This run uses the IHP SG13G2 PDK with a modified .lib file. The gates' delay, capacitance and power values were changed, so the results differ from those of the original IHP SG13G2. The other PDK files (.lef, .gds, wire RC) are unchanged.

--- src/rtl/stream_mux.sv ---
// N-to-1 registered stream mux: fixed-priority, round-robin or explicit-select arbitration.
// 1-cycle latency, one word/cycle; held word stays stable and in_ready is low while out_ready=0.
module stream_mux #(
    parameter int  W    = 8,
    parameter int  N    = 4,
    parameter int  MODE = 0,
    localparam int SW   = (N > 1) ? $clog2(N) : 1
) (
    input  logic           clk,
    input  logic           rst,
    input  logic [N-1:0]   in_valid,
    input  logic [N*W-1:0] in_data,
    output logic [N-1:0]   in_ready,
    input  logic [SW-1:0]  sel,
    output logic           out_valid,
    output logic [W-1:0]   out_data,
    output logic [SW-1:0]  out_sel,
    input  logic           out_ready
);
    logic          r_vld;
    logic [W-1:0]  r_dat;
    logic [SW-1:0] r_sel;
    logic [SW-1:0] r_ptr;

    logic          w_load;
    logic          w_any;
    logic [SW-1:0] w_gidx;
    logic          w_lo_any;
    logic [SW-1:0] w_lo_idx;
    logic          w_hi_any;
    logic [SW-1:0] w_hi_idx;
    logic          w_sel_any;
    logic [SW-1:0] w_ptr_nxt;
    logic [W-1:0]  w_dat;

    assign w_load = !r_vld || out_ready;

    // lo = lowest valid channel overall; hi = lowest valid channel at or above the rr pointer
    always_comb begin
        w_lo_any  = 1'b0;
        w_lo_idx  = '0;
        w_hi_any  = 1'b0;
        w_hi_idx  = '0;
        w_sel_any = 1'b0;
        for (int i = N - 1; i >= 0; i--) begin
            if (in_valid[i]) begin
                w_lo_any = 1'b1;
                w_lo_idx = SW'(i);
                if (i >= int'(r_ptr)) begin
                    w_hi_any = 1'b1;
                    w_hi_idx = SW'(i);
                end
            end
        end
        for (int i = 0; i < N; i++) begin
            if (int'(sel) == i && in_valid[i]) begin
                w_sel_any = 1'b1;
            end
        end
    end

    always_comb begin
        w_any  = 1'b0;
        w_gidx = '0;
        if (MODE == 2) begin
            w_any  = w_sel_any;
            w_gidx = w_sel_any ? sel : '0;
        end else if (MODE == 1) begin
            w_any  = w_lo_any;
            w_gidx = w_hi_any ? w_hi_idx : w_lo_idx;
        end else begin
            w_any  = w_lo_any;
            w_gidx = w_lo_idx;
        end
    end

    always_comb begin
        w_dat    = '0;
        in_ready = '0;
        for (int i = 0; i < N; i++) begin
            if (int'(w_gidx) == i) begin
                w_dat       = in_data[i*W +: W];
                in_ready[i] = !rst && w_load && w_any;
            end
        end
    end

    assign w_ptr_nxt = (int'(w_gidx) == N - 1) ? '0 : w_gidx + SW'(1);

    always_ff @(posedge clk or posedge rst) begin
        if (rst) begin
            r_vld <= 1'b0;
            r_dat <= '0;
            r_sel <= '0;
            r_ptr <= '0;
        end else if (w_load) begin
            r_vld <= w_any;
            if (w_any) begin
                r_dat <= w_dat;
                r_sel <= w_gidx;
                if (MODE == 1) begin
                    r_ptr <= w_ptr_nxt;
                end
            end
        end
    end

    assign out_valid = r_vld;
    assign out_data  = r_dat;
    assign out_sel   = r_sel;
endmodule

--- config.mk ---
export PLATFORM = ihp-sg13g2
export DESIGN_NAME = stream_mux
export DESIGN_NICKNAME = d
export VERILOG_FILES = /design/src/rtl/stream_mux.sv
export SDC_FILE = /design/constraint.sdc
export NUM_CORES = 1
export LEC_CHECK = 0
export BUFFER_PORTS_ARGS = -buffer_cell sg13g2_buf_2
export CAP_MARGIN = 20
export CORE_AREA = 20 20 83 86
export DETAILED_ROUTE_END_ITERATION = 12
export DIE_AREA = 0 0 103 106
export GPL_ROUTABILITY_DRIVEN = 0
export HOLD_SLACK_MARGIN = 0.08
export LIB_FILES = /design/modified/sg13g2_stdcell_typ_1p20V_25C.lib
export PLACE_DENSITY = 0.66
export SYNTH_ARGS = -nofsm -noshare
export SYNTH_HDL_FRONTEND = slang
export SYNTH_SLANG_ARGS = --single-unit
--- constraint.sdc ---
create_clock -name clk -period 1 [get_ports clk]
set_clock_uncertainty 0.2 [all_clocks]
set_input_delay 0.2 -clock clk [delete_from_list [all_inputs] [get_ports clk]]
set_output_delay 0.2 -clock clk [all_outputs]
set_load 0.01 [all_outputs]
--- ihp-sg13g2_excerpts/config.mk ---
# Excerpt of ihp-sg13g2/config.mk
# A value set with ?= is a default, which the design's own settings replace.
export DONT_USE_CELLS += \
sg13g2_lgcp_1 \
sg13g2_sighold \
sg13g2_slgcp_1 \
sg13g2_dfrbp_2
export IO_PLACER_V ?= Metal2
export IO_PLACER_H ?= Metal3
export CORE_MARGIN ?= 17.5
export PLACE_DENSITY ?= 0.65
export MIN_ROUTING_LAYER    ?= Metal2
export MAX_ROUTING_LAYER    ?= Metal5
--- ihp-sg13g2_excerpts/tech.lef ---
# Excerpt of ihp-sg13g2/lef/sg13g2_tech.lef
LAYER Metal1
  TYPE ROUTING ;
  DIRECTION HORIZONTAL ;
  PITCH 0.42 ;
  WIDTH 0.16 ;
END Metal1
LAYER Metal2
  TYPE ROUTING ;
  DIRECTION VERTICAL ;
  PITCH 0.48 ;
  WIDTH 0.20 ;
END Metal2
LAYER Metal3
  TYPE ROUTING ;
  DIRECTION HORIZONTAL ;
  PITCH 0.42 ;
  WIDTH 0.20 ;
END Metal3
LAYER Metal4
  TYPE ROUTING ;
  DIRECTION VERTICAL ;
  PITCH 0.48 ;
  WIDTH 0.20 ;
END Metal4
LAYER Metal5
  TYPE ROUTING ;
  DIRECTION HORIZONTAL ;
  PITCH 0.42 ;
  WIDTH 0.20 ;
END Metal5
# Excerpt of ihp-sg13g2/lef/sg13g2_stdcell.lef
SITE CoreSite
  CLASS CORE ;
  SIZE 0.48 BY 3.78 ;
END CoreSite
--- ihp-sg13g2_excerpts/setRC.tcl ---
# Excerpt of ihp-sg13g2/setRC.tcl
# Resistance in kohm and capacitance in pF, per um of wire. Final timing uses extracted values instead.
set_layer_rc -layer Metal2 -resistance 2.53519E-03 -capacitance 1.69121E-04
set_layer_rc -layer Metal3 -resistance 1.54329E-03 -capacitance 1.82832E-04
set_layer_rc -layer Metal4 -resistance 6.31424E-04 -capacitance 1.66454E-04
set_layer_rc -layer Metal5 -resistance 6.84051E-04 -capacitance 8.57431E-05
set_wire_rc -signal -resistance 2.07259E-03 -capacitance 1.73072E-04
set_wire_rc -clock -resistance 2.48603E-03 -capacitance 1.44812E-04
--- ihp-sg13g2_excerpts/modified/cells.lib ---
/* modified .lib: these are not the original PDK's values */
/* An excerpt, not the whole library; the values are the modified ones that the flow read. Cells:
   for some kinds of gate, the type with the most instances after synthesis of run 1. Some cells of
   the worst setup path after synthesis of run 1 are included. Some of that path's arcs have their
   delay table, with only the index points near the path's slews and loads. The other tables are
   samples, cut to their first index points. Other cells, attributes and tables are omitted. */
/* /design/modified/sg13g2_stdcell_typ_1p20V_25C.lib (modified) */
library (sg13g2_stdcell_typ_1p20V_25C) {
  delay_model : table_lookup;
  capacitive_load_unit (1,pf);
  leakage_power_unit : "1pW";
  time_unit : "1ns";
  voltage_unit : "1V";
  nom_voltage : 1.2;
  power_lut_template (POWER_7x7ds1) {
    variable_1 : input_transition_time;
    variable_2 : total_output_net_capacitance;
  }
  lu_table_template (TIMING_DELAY_7x7ds1) {
    variable_1 : input_net_transition;
    variable_2 : total_output_net_capacitance;
  }
  power_lut_template (passive_POWER_7x1ds1) {
    variable_1 : input_transition_time;
  }
  cell (sg13g2_a21oi_1) {
    area : 9.072;
    cell_leakage_power : 218.651;
    pin (Y) {
      direction : "output";
      function : "!((A1*A2)+B1)";
      timing () {
        related_pin : "A1";
        timing_sense : negative_unate;
        timing_type : combinational;
        cell_rise (TIMING_DELAY_7x7ds1) {
          index_1 ("0.0186, 0.0966, 0.174");
          index_2 ("0.001, 0.0234, 0.039");
          values ( \
            "0.0290843, 0.110796, 0.166616", \
            "0.0450416, 0.13092, 0.187004", \
            "0.0537767, 0.14784, 0.204637" \
          );
        }
      }
      internal_power () {
        related_pin : "B1";
        rise_power (POWER_7x7ds1) {
          index_1 ("0.0186, 0.0966, 0.174");
          index_2 ("0.001, 0.0234, 0.039");
          values ( \
            "0.00185202, 0.00222153, 0.00218744", \
            "0.00180293, 0.00201601, 0.00205567", \
            "0.0019301, 0.00195279, 0.00200193" \
          );
        }
      }
    }
    pin (A1) {
      direction : "input";
      capacitance : 0.00316462;
    }
    pin (A2) {
      direction : "input";
      capacitance : 0.00320196;
    }
    pin (B1) {
      direction : "input";
      capacitance : 0.0030222;
    }
  }
  cell (sg13g2_buf_8) {
    area : 23.5872;
    cell_leakage_power : 1329.96;
    pin (X) {
      direction : "output";
      function : "A";
      timing () {
        related_pin : "A";
        timing_sense : positive_unate;
        timing_type : combinational;
        cell_rise (TIMING_DELAY_7x7ds1) {
          index_1 ("0.0186, 0.0966");
          index_2 ("0.001, 0.1872, 0.312");
          values ( \
            "0.0592226, 0.136434, 0.182933", \
            "0.0992992, 0.177757, 0.224098" \
          );
        }
      }
    }
    pin (A) {
      direction : "input";
      capacitance : 0.0087371;
    }
  }
  cell (sg13g2_dfrbpq_1) {
    area : 48.9888;
    cell_leakage_power : 1010.82;
    pin (Q) {
      direction : "output";
      function : "IQ";
      timing () {
        related_pin : "CLK";
        timing_sense : non_unate;
        timing_type : rising_edge;
        cell_rise (TIMING_DELAY_7x7ds1) {
          index_1 ("0.0186, 0.0966");
          index_2 ("0.001, 0.0234, 0.039");
          values ( \
            "0.178196, 0.252574, 0.301954", \
            "0.221027, 0.29606, 0.345573" \
          );
        }
      }
    }
    pin (CLK) {
      direction : "input";
      capacitance : 0.00254811;
      internal_power () {
        rise_power (passive_POWER_7x1ds1) {
          index_1 ("0.0186, 0.0966");
          values ( \
            "0.013919, 0.0134322" \
          );
        }
      }
    }
    pin (D) {
      direction : "input";
      capacitance : 0.00130605;
    }
    pin (RESET_B) {
      direction : "input";
      capacitance : 0.00467973;
    }
    ff (IQ,IQN) {
      clear : "RESET_B'";
      clocked_on : "CLK";
      next_state : "D";
    }
  }
  cell (sg13g2_inv_1) {
    area : 5.4432;
    cell_leakage_power : 132.307;
    pin (Y) {
      direction : "output";
      function : "!(A)";
      timing () {
        related_pin : "A";
        timing_sense : negative_unate;
        timing_type : combinational;
        cell_rise (TIMING_DELAY_7x7ds1) {
          index_1 ("0.0186, 0.0966");
          index_2 ("0.039, 0.0648");
          values ( \
            "0.0884145, 0.137665", \
            "0.118916, 0.168326" \
          );
        }
      }
    }
    pin (A) {
      direction : "input";
      capacitance : 0.0031542;
    }
  }
  cell (sg13g2_nand2_1) {
    area : 7.2576;
    cell_leakage_power : 112.119;
    pin (Y) {
      direction : "output";
      function : "!(A*B)";
      timing () {
        related_pin : "A";
        timing_sense : negative_unate;
        timing_type : combinational;
        cell_fall (TIMING_DELAY_7x7ds1) {
          index_1 ("0.0966, 0.174, 0.3294");
          index_2 ("0.001, 0.0234");
          values ( \
            "0.0518726, 0.162287", \
            "0.0644572, 0.197174", \
            "0.0816673, 0.252012" \
          );
        }
      }
    }
    pin (A) {
      direction : "input";
      capacitance : 0.00294365;
    }
    pin (B) {
      direction : "input";
      capacitance : 0.00303768;
    }
  }
  cell (sg13g2_nor2_1) {
    area : 7.2576;
    cell_leakage_power : 121.898;
    pin (Y) {
      direction : "output";
      function : "!(A+B)";
    }
    pin (A) {
      direction : "input";
      capacitance : 0.00337515;
    }
    pin (B) {
      direction : "input";
      capacitance : 0.00324016;
    }
  }
  cell (sg13g2_nor3_1) {
    area : 9.072;
    pin (Y) {
      direction : "output";
      function : "!(A+B+C)";
      timing () {
        related_pin : "C";
        timing_sense : negative_unate;
        timing_type : combinational;
        cell_rise (TIMING_DELAY_7x7ds1) {
          index_1 ("0.0966, 0.174");
          index_2 ("0.001, 0.0234");
          values ( \
            "0.0919172, 0.328118", \
            "0.110857, 0.362994" \
          );
        }
      }
    }
    pin (A) {
      direction : "input";
      capacitance : 0.00334219;
    }
    pin (B) {
      direction : "input";
      capacitance : 0.00335471;
    }
    pin (C) {
      direction : "input";
      capacitance : 0.00321762;
    }
  }
  cell (sg13g2_o21ai_1) {
    area : 9.072;
    cell_leakage_power : 140.57;
    pin (Y) {
      direction : "output";
      function : "!((A1+A2)*B1)";
      timing () {
        related_pin : "A1";
        timing_sense : negative_unate;
        timing_type : combinational;
        cell_rise (TIMING_DELAY_7x7ds1) {
          index_1 ("0.0186, 0.0966");
          index_2 ("0.001, 0.0234");
          values ( \
            "0.0581521, 0.194555", \
            "0.082953, 0.222748" \
          );
        }
      }
      internal_power () {
        related_pin : "B1";
        rise_power (POWER_7x7ds1) {
          index_1 ("0.0186, 0.0966");
          index_2 ("0.001, 0.0234, 0.039");
          values ( \
            "0.00236481, 0.00308194, 0.00307129", \
            "0.00215065, 0.00275236, 0.00280677" \
          );
        }
      }
    }
    pin (A1) {
      direction : "input";
      capacitance : 0.00320297;
    }
    pin (A2) {
      direction : "input";
      capacitance : 0.00317357;
    }
    pin (B1) {
      direction : "input";
      capacitance : 0.00304915;
    }
  }
  cell (sg13g2_or3_1) {
    area : 12.7008;
    cell_leakage_power : 206.05;
    pin (X) {
      direction : "output";
      function : "(A+B+C)";
      timing () {
        related_pin : "A";
        timing_sense : positive_unate;
        timing_type : combinational;
        cell_rise (TIMING_DELAY_7x7ds1) {
          index_1 ("0.0186, 0.0966");
          index_2 ("0.001, 0.0234");
          values ( \
            "0.0426072, 0.08725", \
            "0.0695917, 0.114495" \
          );
        }
      }
    }
    pin (A) {
      direction : "input";
      capacitance : 0.00282771;
    }
    pin (B) {
      direction : "input";
      capacitance : 0.00275512;
    }
    pin (C) {
      direction : "input";
      capacitance : 0.00261936;
    }
  }
}
The following results are with the modified .lib, not the original.
Yosys cells after proc, flatten, opt, wreduce, memory -nomap -nowiden. Index checks and enable logic that the tools add are counted.

Register bits: 11.

Mux-type cells: 16. Reduce and logical (&&, ||, !) cells: 7. Equal/unequal tests: 3.

Operators with widths (count): $mux 8 (4); $mux 1 (8); $mux 2 (4); $eq 2x2->1 const B (2); $eq 2x1->1 const B (1); $logic_and 1x1->1 (2); $logic_not 1->1 (2); $logic_not 2->1 (1); $reduce_and 2->1 (1); $logic_or 1x1->1 (1).

Logic depth before layout (Yosys ltp). Gate-level depths: netlist of run 1.

Word-level depth: 9. Depth in mapped cells: 6. Depth with buffers taken out: 4.

Least setup slack after synthesis of run 1. No wires, ideal clock.

Path type: input-to-output. Start: input rst. End: output in_ready[1]. Path buffers: 0. Required time: 0.600 ns. Stages: 3. Arrival: 0.626 ns. Setup slack: -0.026 ns. Cells stage by stage: inv_1 > nand2_1 > nor3_1.

Word-level cells in the longest chain between the ends: 4.

RTL lines: start, declared (line 10) `input logic rst,`; $logic_not 1->1 (no source line); $logic_and 1x1->1 (2 in a row) (line 83) `in_ready[i] = !rst && w_load && w_any;`; $mux 1 (line 81) `if (int'(w_gidx) == i) begin`; end, declared (line 13) `output logic [N-1:0] in_ready,`.

No other way between the ends.

Worst setup path in the final report of run 1.
Start: register r_vld, in the netlist out_valid. End: output in_ready[3].

Word-level cells in the longest chain between the ends: 5.

RTL lines: start, declared (line 20) `logic r_vld;`; start signal, assigned (line 97) `r_vld <= w_any;`; $logic_not 1->1 (line 36) `assign w_load = !r_vld || out_ready;`; $logic_or 1x1->1 (line 36); $logic_and 1x1->1 (2 in a row) (line 83); $mux 1 (line 81).

No other way between the ends.

Cells and area after synthesis of run 1, for the excerpt's cell types.
Cells by type: a21oi_1 (count 16, area 145.2 um^2); inv_1 (count 15, area 81.6 um^2); dfrbpq_1 (count 11, area 538.9 um^2); o21ai_1 (count 11, area 99.8 um^2); nand2_1 (count 11, area 79.8 um^2); nor2_1 (count 7, area 50.8 um^2); nor3_1 (count 3, area 27.2 um^2); buf_8 (count 2, area 47.2 um^2); or3_1 (count 1, area 12.7 um^2); types not in the excerpt (10) (count 29, area 337.4 um^2); total (count 106, area 1420.6 um^2).

Slew, load and delay along the worst setup path after synthesis of run 1. No wires, ideal clock.

Path type: input-to-output. Arrival at the input port: 0.2000 ns.

Arc by arc: inv_1 (timing arc A->Y, edge in and out fall->rise, input transition 0.0000 ns, output load 0.0546 pF, cell delay 0.1108 ns); nand2_1 (timing arc A->Y, edge in and out rise->fall, input transition 0.1555 ns, output load 0.0126 pF, cell delay 0.1272 ns); nor3_1 (timing arc C->Y, edge in and out fall->rise, input transition 0.1012 ns, output load 0.0100 pF, cell delay 0.1883 ns).

Arrival: 0.6263 ns. Required time: 0.6000 ns. Setup slack: -0.0263 ns.

The following results are with the modified .lib, not the original.
==> out/metrics.cfg, run 1 <==
[timing]
finalSetupViolCount = 5
fin_hold_ws_ns = 0.0522
fmax_mhz = 854
finalHoldViolations = 0
timing_worst_slew_pin_value_ns = 0.223
tns_ns = -0.589
post-route-period-util = 1.17
layout_min_cycle_time_ns = 1.17
slew_violations = 0
max_slew_margin = 0.911
rsz0062_at_grt = true
drv_fanout = 0
timing.final.ws_setup_ns = -0.171

[critical_path]
cp-end-kind = output port
crit_arrival_ns = 0.77
cp.required_ns = 0.60
crit_path_max_fanout = 4
r2r_end = out_data[1]
startpoint_type = flip-flop
startpoint = out_valid
cp-endpoint = in_ready[3]
r2r_cells = 5
timing.rr.start = out_valid
path_class = flip-flop to output port
rrSetupSlack_ns = 0.06

[pwr]
p_switching_uw = 238
p_sw_frac = 0.187
clkPwrFrac = 0.126
power_leakage_uw = 0.219
power_density_mw_per_mm2 = 549
p_seq_frac = 0.648
p_int_uw = 1030
peakVddDrop_mv = 4.91
power_frac_comb = 0.226

[route]
vias = 1012
ant_nets = 0
vias_per_cell = 5.16
drc = 0
wl_metal3_um = 1540
drtIter0Drc = 56
wl_metal2_um = 2770
drt-total-wl_um = 4530
wl_metal4_um = 219
drt_pre_antenna_iters = 4
wire_per_inst_um = 23.1

[yosys]
yosys.cell_types.count = 19
synth_warnings = 1
yosys.area_share.simple = 0.222
synth_nets = 147
synth_xor_xnor_area_share = 0
syn_area_mm2 = 0.00142
synth_compound_area_frac = 0.280
ys_seq_area_frac = 0.379
avgSynthCellArea_um2 = 13.4
synth_comb_area_leader = compound AO/OA/AOI/OAI gates
synth.mux.area_fraction = 0
ys_ff_latch = 11
syn_inst = 106

[clock_tree]
htreeDepth = 1
root_buffer = buf_2
cts_buffers = 3
cts.path.max_buffers = 2
cts_hold_buffers = 14
clock_sinks = 11
clk_pin_slew_ns = 0.06
cts_tree = built
clock_latency_ns = 0.17

[hold_path]
min_from = in_data[18]
hold_path.class = primary input to flip-flop

[global_routing]
grt.overflow.total = 0
antenna_found_initial = 0
grt_pass1_wl_um = 6810
globalRouteTotalUtil = 0.0586
grt_pass1_vias = 1046
grt_max_degree = 9

[layout]
fillCellCount = 215
nNetsFinal = 238
antennaDiodeCount = 0
area_delta_synth_final_pct = 63.1
layout-drive-gt1-share = 0.388

[die]
pin_count = 56
tap_cells = 0
die-area_mm2 = 0.0109
die_x_um = 103
rows = 16
initial_core_util = 0.376
die_h_um = 106
core_mm2 = 0.00377

[outcome]
violations = setup timing
outcome = finished with violations

[placement]
port_buffers = 53
hpwl_um = 3620

[job]
cap_violations = 0

power by group through the flow:
stage / Sequential [uW] / Clock (uW) / Combinational (uW)
2_1_floorplan: 843 / 0 / 110
3_3_place_gp: 833 / 0 / 242
3_5_place_dp: 835 / 0 / 250
4_1_cts: 823 / 163 / 288
5_1_grt: 827 / 170 / 318
6_report: 824 / 160 / 288
critical path, stage by stage (launching register included):
cell      delay [ns]
dfrbpq_1        0.23
nand2_2         0.04
nand2_2         0.09
nor3_2          0.12
buf_2           0.12
cell families (layout without fill, tap and decap cells):
| family | count (synthesis) | after routing |
|---|---|---|
| simple gates | 36 | 36 |
| flops | 11 | 11 |
| buf+inv | 21 | 111 |
| compound gates | 38 | 38 |
state kept, by name, indices dropped and copies added (netlist names):
| register | cells |
|---|---|
| out_valid | 1 |
| out_sel | 2 |
| out_data | 8 |
stage by stage:
step	setup WS, ns	util	std cells	cell area, um^2	power [uW]
floorplan	-0.0263	-	106	1420	953
global placement	-0.0950	0.533	177	2010	1080
detailed placement	-0.144	0.533	177	2010	1080
CTS	-0.150	0.611	195	2310	1270
global route	-0.209	0.614	196	2320	1320
finish	-0.171	0.614	196	2320	1270
routing by layer:
metal	up-vias	track usage	share of wire
Metal1	549	-	-
Metal2	435	0.175	0.61
Metal3	28	0.0701	0.34
Metal5	-	0	0
Metal4	0	0.00644	0.048
synth_stat cells, drive strengths merged:
cell / count / share of area
or2: 1 / 0.0064
dfrbpq: 11 / 0.38
a221oi: 8 / 0.082
a21oi: 17 / 0.11
buf: 6 / 0.061
nor3: 3 / 0.019
nor2: 10 / 0.059
nand2: 11 / 0.056
o21ai: 11 / 0.070
or3: 1 / 0.0089
nand2b: 9 / 0.057
nor4: 1 / 0.015
inv: 15 / 0.057
a22oi: 2 / 0.015
cell type report:
cell class,count,area [um^2],area share
multi-input cells,74,746,0.322
inverters,15,81.6,0.0352
flip-flops and latches,11,539,0.233
repair buffers,92,914,0.395
clock buffers,4,36.3,0.0157
placed cells by master, fill, tap and decap left out:
master         count
buf_2             63
buf_1             17
a21oi_1           16
inv_1             15
dlygate4sd3_1     13
o21ai_1           11
dfrbpq_1          11
nand2_1            9
nand2b_1           9
a221oi_1           8
nor2_1             6
nor2_2             4
nor3_2             3
nand2_2            2
a22oi_1            2
buf_4              2
or3_1              1
or2_1              1
nor4_2             1
a21oi_2            1
dlygate4sd2_1      1
worst min-delay path by stage:
stage	to	slack (ns)	depth (start not counted)
floorplan	out_sel[0]	0.09	2
global route	out_data[2]	0.06	3
global placement	out_sel[1]	0.08	2
CTS	out_data[2]	0.06	3
detailed placement	out_sel[1]	0.09	2
finish	out_data[2]	0.05	3
what timing repair did:
| item | 4_1_cts | 5_1_grt |
|---|---|---|
| hold endpoints to repair | 9 | 1 |
| gates resized for setup | 5 | 3 |
| pin swaps | 2 | 2 |
| endpoints found under the setup margin | 4 | 8 |
| setup buffers | 0 | 1 |
(Power assumes the default switching activity.)
==> run 2: changes to the inputs <==
Settings changed: REMOVE_ABC_BUFFERS from default to 1.
Clock period 1 ns to 1.45 ns, I/O delays scaled along.
The following results are with the modified .lib, not the original.
==> run 2 against run 1 <==
Effect of this change: sequential share of layout area is 4.4 points higher; clock power is 30% lower; critical path depth stayed put; largest cell class is now multi-input combinational cells; die area stayed put; wire length is 12% lower; cell count is 13% lower; the flow now finishes without violations; critical endpoint unchanged; combinational power is 44% lower; highest routed layer unchanged; first-iteration DRC count is 8.9% lower; via count is 10% lower; final area is 16% lower; non-clock buffer count is 26 lower.
==> out/metrics.cfg, run 2 (synthesis gave the netlist of run 1 again) <==
[outcome]
outcome = completed

[die]
die_h_um = 106  ; unchanged
die-area_mm2 = 0.0109  ; unchanged
die_x_um = 103  ; unchanged
rows = 16  ; unchanged
initial_core_util = 0.376  ; unchanged
pin_count = 56  ; unchanged
tap_cells = 0  ; unchanged
core_mm2 = 0.00377  ; unchanged

[critical_path]
r2r_cells = 4  ; -1
critical_path.top_delay_family = simple AND/OR/NAND/NOR gates
crit_path_max_fanout = 4  ; unchanged
startpoint_type = flip-flop
timing.rr.start = out_valid
path_class = flip-flop to output port
crit_buf_inv = 1  ; unchanged
cp-end-kind = output port
max_stage_delay_ns = 0.24  ; about the same
worst_path_most_repeated_cell = nand2_1
cp.required_ns = 0.96  ; +0.36 ns
worstPathCellList = nand2_1 > nand2_1 > nor3_1 > buf_2
cp_slowest_cell = dfrbpq_1
crit_arrival_ns = 0.83  ; +0.06 ns
rrSetupSlack_ns = 0.56  ; +0.50 ns
r2r_end = out_data[4]

[job]
cap_violations = 0  ; unchanged

[route]
drc = 0  ; unchanged
drt_pre_antenna_iters = 4  ; unchanged
drtIter0Drc = 51  ; -8.9%
vias_per_cell = 5.35  ; +3.7%
vias = 910  ; -10%
wire_per_inst_um = 23.4  ; +1.1%
drt-total-wl_um = 3970  ; -12%
ant_nets = 0  ; unchanged

[placement]
hpwl_um = 3540  ; -2.0%
port_buffers = 53  ; unchanged
placed_area_mm2 = 0.00191  ; -5.0%

[layout]
mostFrequentLayoutCell = buf_2
fillCellCount = 244  ; +13%
multi_input_area_um2 = 713  ; -4.4%
final_cell_mix = buf_2 (58), a21oi_1 (16), inv_1 (15), buf_1 (12)
largest_reg_flops = 8  ; unchanged
antennaDiodeCount = 0  ; unchanged
final_cell_area_mm2 = 0.00195  ; -16%
area_delta_synth_final_pct = 37.0
regArea_um2 = 539  ; unchanged
layout-drive-gt1-share = 0.371  ; -0.0172
nNetsFinal = 212  ; -11%

[clock_tree]
root_buffer = buf_2
post_cts_resized = 0  ; -5
clock_latency_ns = 0.17  ; about the same
cts_setup_buffers = 0  ; unchanged
clk_pin_slew_ns = 0.07  ; about the same
cts_buffers = 3  ; unchanged
cts_tree = built
cts.path.max_buffers = 2  ; unchanged
cts_hold_buffers = 0  ; -14
htreeDepth = 1  ; unchanged
clock_sinks = 11  ; unchanged

[timing]
tns_ns = 0  ; +0.589 ns
fin_hold_ws_ns = 0.105  ; +0.0527 ns
post-route-period-util = 0.913
fmax_mhz = 755
max_slew_margin = 0.920  ; +0.00908
finalSetupViolCount = 0  ; -5
slew_violations = 0  ; unchanged
drv_fanout = 0  ; unchanged
rsz0062_at_grt = false
finalHoldViolations = 0  ; unchanged
layout_min_cycle_time_ns = 1.32
timing_worst_slew_pin_value_ns = 0.200  ; -0.0228 ns

[pwr]
peakVddDrop_mv = 1.90  ; -61%
power.total_uw = 841  ; -34%
power_density_mw_per_mm2 = 432  ; -21%
power_leakage_uw = 0.252  ; +15%

[global_routing]
grt_pass1_vias = 945  ; -9.7%
globalRouteTotalUtil = 0.0514  ; -0.00713
antenna_found_initial = 0  ; unchanged
grt_pass1_wl_um = 6070  ; -11%
grt_max_degree = 9  ; unchanged
grt.overflow.total = 0  ; unchanged

[hold_path]
whs_path_depth = 3  ; unchanged
hold_end = out_data[5]
hold_path.class = primary input to flip-flop
min_from = in_data[21]

-- run 2: how the worst max path moves through the flow --
stage | slack, ns | end | depth (start not counted) | from
final | 0.13 | in_ready[3] | 4 | out_valid
after global routing | 0.04 | in_ready[3] | 4 | out_valid
after CTS | 0.11 | in_ready[3] | 4 | out_valid
after detailed placement | 0.17 | in_ready[3] | 6 | out_ready
after global placement | 0.18 | in_ready[3] | 6 | out_ready
after floorplan | 0.24 | in_ready[1] | 3 | rst
-- run 2: routing by layer --
layer   track usage  part of all wire  vias to the layer above  routed length (um)
Metal1            -                 -                      502                   -
Metal2        0.137              0.52                      375                2080
Metal3       0.0780              0.45                       33                1770
Metal4            0             0.032                        0                 126
Metal5            0                 0                        -                   0
-- run 2: worst reg2reg max path, delay by kind of cell, from the launching register on --
kind | cells | stage delay (ns)
buf+inv | 1 | 0.16
flops | 1 | 0.24
compound gates | 2 | 0.11
simple gates | 1 | 0.06
-- run 2: report_power, final --
group | total (uW) | switching [uW] | internal (uW)
combinational | 162 | 83.0 | 78.6
sequential | 568 | 13.0 | 554
clock | 112 | 60.5 | 51.6
total | 841 | 157 | 685
-- run 2: area by class of cell --
type | count | share of cell area
sequential | 11 | 0.277
multi-input combinational | 74 | 0.366
timing repair buffer | 66 | 0.296
inverter | 15 | 0.0419
clock buffer | 4 | 0.0186
-- run 2: through the flow --
stage          utilization  instances  setup slack [ns]
3_5_place_dp         0.506        166             0.169
4_1_cts              0.516        170             0.113
6_report             0.516        170             0.126
2_1_floorplan            -        100             0.244
3_3_place_gp         0.506        166             0.182
5_1_grt              0.516        170            0.0428
==> run 3: changes to the inputs <==
Settings changed: CORE_AREA 20 20 83 86 to 35 35 98 101, CTS_BUF_LIST from default to sg13g2_buf_4, DIE_AREA 0 0 103 106 to 0 0 133 136.
The following results are with the modified .lib, not the original.
==> run 3 against run 2 <==
Effect of this change: die area up 66%; critical endpoint is now in_ready[2]; wire length grew 19%; sequential power about the same; flip-flop and latch count is the same; clock power up 21%; cell count fell by 1.2%; first-iteration DRC count up 130%; worst setup slack got worse by 0.021 ns; global-route usage decreased by 1.6 points.
==> out/metrics.cfg, run 3 (synthesis gave the netlist of run 1 again) <==
[outcome]
outcome = completed

[layout]
fillCellCount = 252  ; +3.3%
multi_input_area_um2 = 713  ; unchanged
final_cell_mix = buf_2 (55), inv_1 (16), a21oi_1 (16)
nNetsFinal = 210  ; -0.94%
area_delta_synth_final_pct = 37.0  ; unchanged
antennaDiodeCount = 0  ; unchanged
largest_reg_flops = 8  ; unchanged
final_cell_area_mm2 = 0.00195  ; unchanged
regArea_um2 = 539  ; unchanged
mostFrequentLayoutCell = buf_2
layout-drive-gt1-share = 0.375  ; +0.00441

[placement]
port_buffers = 53  ; unchanged
preCtsSetupSlack_ns = 0.133  ; -0.0364 ns
placed_area_mm2 = 0.00190  ; -0.66%
hpwl_um = 4290  ; +21%

[critical_path]
startpoint_type = flip-flop
max_stage_delay_ns = 0.23  ; about the same
crit_path_max_fanout = 4  ; unchanged
cp.required_ns = 0.96  ; about the same
cp-end-kind = output port
worstPathCellList = nand2_1 > nand2_1 > nor3_1 > buf_2
path_class = flip-flop to output port
cp_slowest_cell = dfrbpq_1
worst_path_most_repeated_cell = nand2_1
crit_arrival_ns = 0.85  ; +0.02 ns

[route]
vias_per_cell = 5.43  ; +1.4%
vias = 912  ; +0.22%
drt_pre_antenna_iters = 4  ; unchanged
drtIter0Drc = 117  ; +130%
wire_per_inst_um = 28.2  ; +21%
drc = 0  ; unchanged
drt-total-wl_um = 4730  ; +19%
ant_nets = 0  ; unchanged

[die]
die_h_um = 136  ; +28%
die_x_um = 133  ; +29%
core_mm2 = 0.00380  ; +0.77%
tap_cells = 0  ; unchanged
rows = 16  ; unchanged
initial_core_util = 0.374  ; -0.00287
die-area_mm2 = 0.0181  ; +66%
pin_count = 56  ; unchanged

[clock_tree]
post_cts_resized = 0  ; unchanged
cts.path.max_buffers = 2  ; unchanged
clock_sinks = 11  ; unchanged
cts_tree = built
clk_pin_slew_ns = 0.04  ; -0.03 ns
cts_setup_buffers = 0  ; unchanged
htreeDepth = 1  ; unchanged
root_buffer = buf_4
cts_buffers = 3  ; unchanged
cts_hold_buffers = 0  ; unchanged
clock_latency_ns = 0.18  ; about the same

[pwr]
power_frac_comb = 0.187  ; -0.005
clkPwrFrac = 0.156  ; +0.023
peakVddDrop_mv = 1.21  ; -36%
p_sw_frac = 0.180  ; -0.00584
power_leakage_uw = 0.256  ; +1.9%
power_density_mw_per_mm2 = 445  ; +2.9%
p_int_uw = 709  ; +3.6%
p_seq_frac = 0.658  ; -0.016
p_switching_uw = 156  ; -0.37%

[timing]
timing_worst_slew_pin_value_ns = 0.216  ; +0.0160 ns
rsz0062_at_grt = false
slew_violations = 0  ; unchanged
tns_ns = 0  ; unchanged
max_slew_margin = 0.914  ; -0.00638
fmax_mhz = 744  ; -1.6%
timing.final.ws_setup_ns = 0.105  ; -0.0210 ns
finalSetupViolCount = 0  ; unchanged
post-route-period-util = 0.927  ; +0.0145
drv_fanout = 0  ; unchanged
layout_min_cycle_time_ns = 1.34  ; +0.0210 ns
finalHoldViolations = 0  ; unchanged

[global_routing]
grt.overflow.total = 0  ; unchanged
grt_max_degree = 9  ; unchanged
grt_pass1_vias = 877  ; -7.2%
grt_pass1_wl_um = 6620  ; +9.1%
antenna_found_initial = 0  ; unchanged
globalRouteTotalUtil = 0.0350  ; -0.0165

[hold_path]
hold_path.class = flip-flop to flip-flop

[job]
cap_violations = 0  ; unchanged

[run 3: final timing paths]
| path | slack (ns) | from | to | cells after the start |
|---|---|---|---|---|
| max in group asynchronous | 0.60 | rst | out_data[5] | 3 |
| worst max-delay path | 0.11 | out_valid | in_ready[2] | 4 |
| min in group asynchronous | 0.16 | rst | out_sel[0] | 2 |
| worst max register to register | 0.55 | out_valid | out_data[2] | 4 |
| worst min register to register | 0.09 | out_sel[0] | out_sel[0] | 2 |
| worst min-delay path | 0.09 | out_sel[0] | out_sel[0] | 2 |
[run 3: cell type report]
cell class / count / share of cell area
clock inverter: 1 / 0.00280
timing repair buffer: 64 / 0.290
inverter: 15 / 0.0419
sequential: 11 / 0.277
multi-input combinational: 74 / 0.366
clock buffer: 3 / 0.0224
[run 3: power groups by stage]
stage	combinational (uW)	sequential, uW	clock, uW
after floorplan	63.5	581	0
after global placement	161	574	0
after detailed placement	165	575	0
after CTS	165	570	136
after global routing	181	572	147
final	162	569	135
[run 3: per-layer routing]
metal | GRT usage | routed length (um) | up-vias
Metal5 | 0 | 0 | -
Metal4 | 0 | 31 | 0
Metal3 | 0.0449 | 1710 | 12
Metal2 | 0.102 | 2990 | 404
Metal1 | - | - | 496
[run 3: worst max-delay path, delay by kind of cell (launching register included)]
| kind | cells | cell delay [ns] |
|---|---|---|
| simple gates | 3 | 0.31 |
| flops | 1 | 0.23 |
| buf+inv | 1 | 0.13 |
[run 3: through the flow]
step	util	hold slack, ns	total power [uW]	instances
floorplan	-	0.0897	645	100
global placement	0.499	0.0768	736	164
detailed placement	0.499	0.0781	740	164
CTS	0.512	0.0921	871	168
global route	0.512	0.110	900	168
finish	0.512	0.0888	865	168
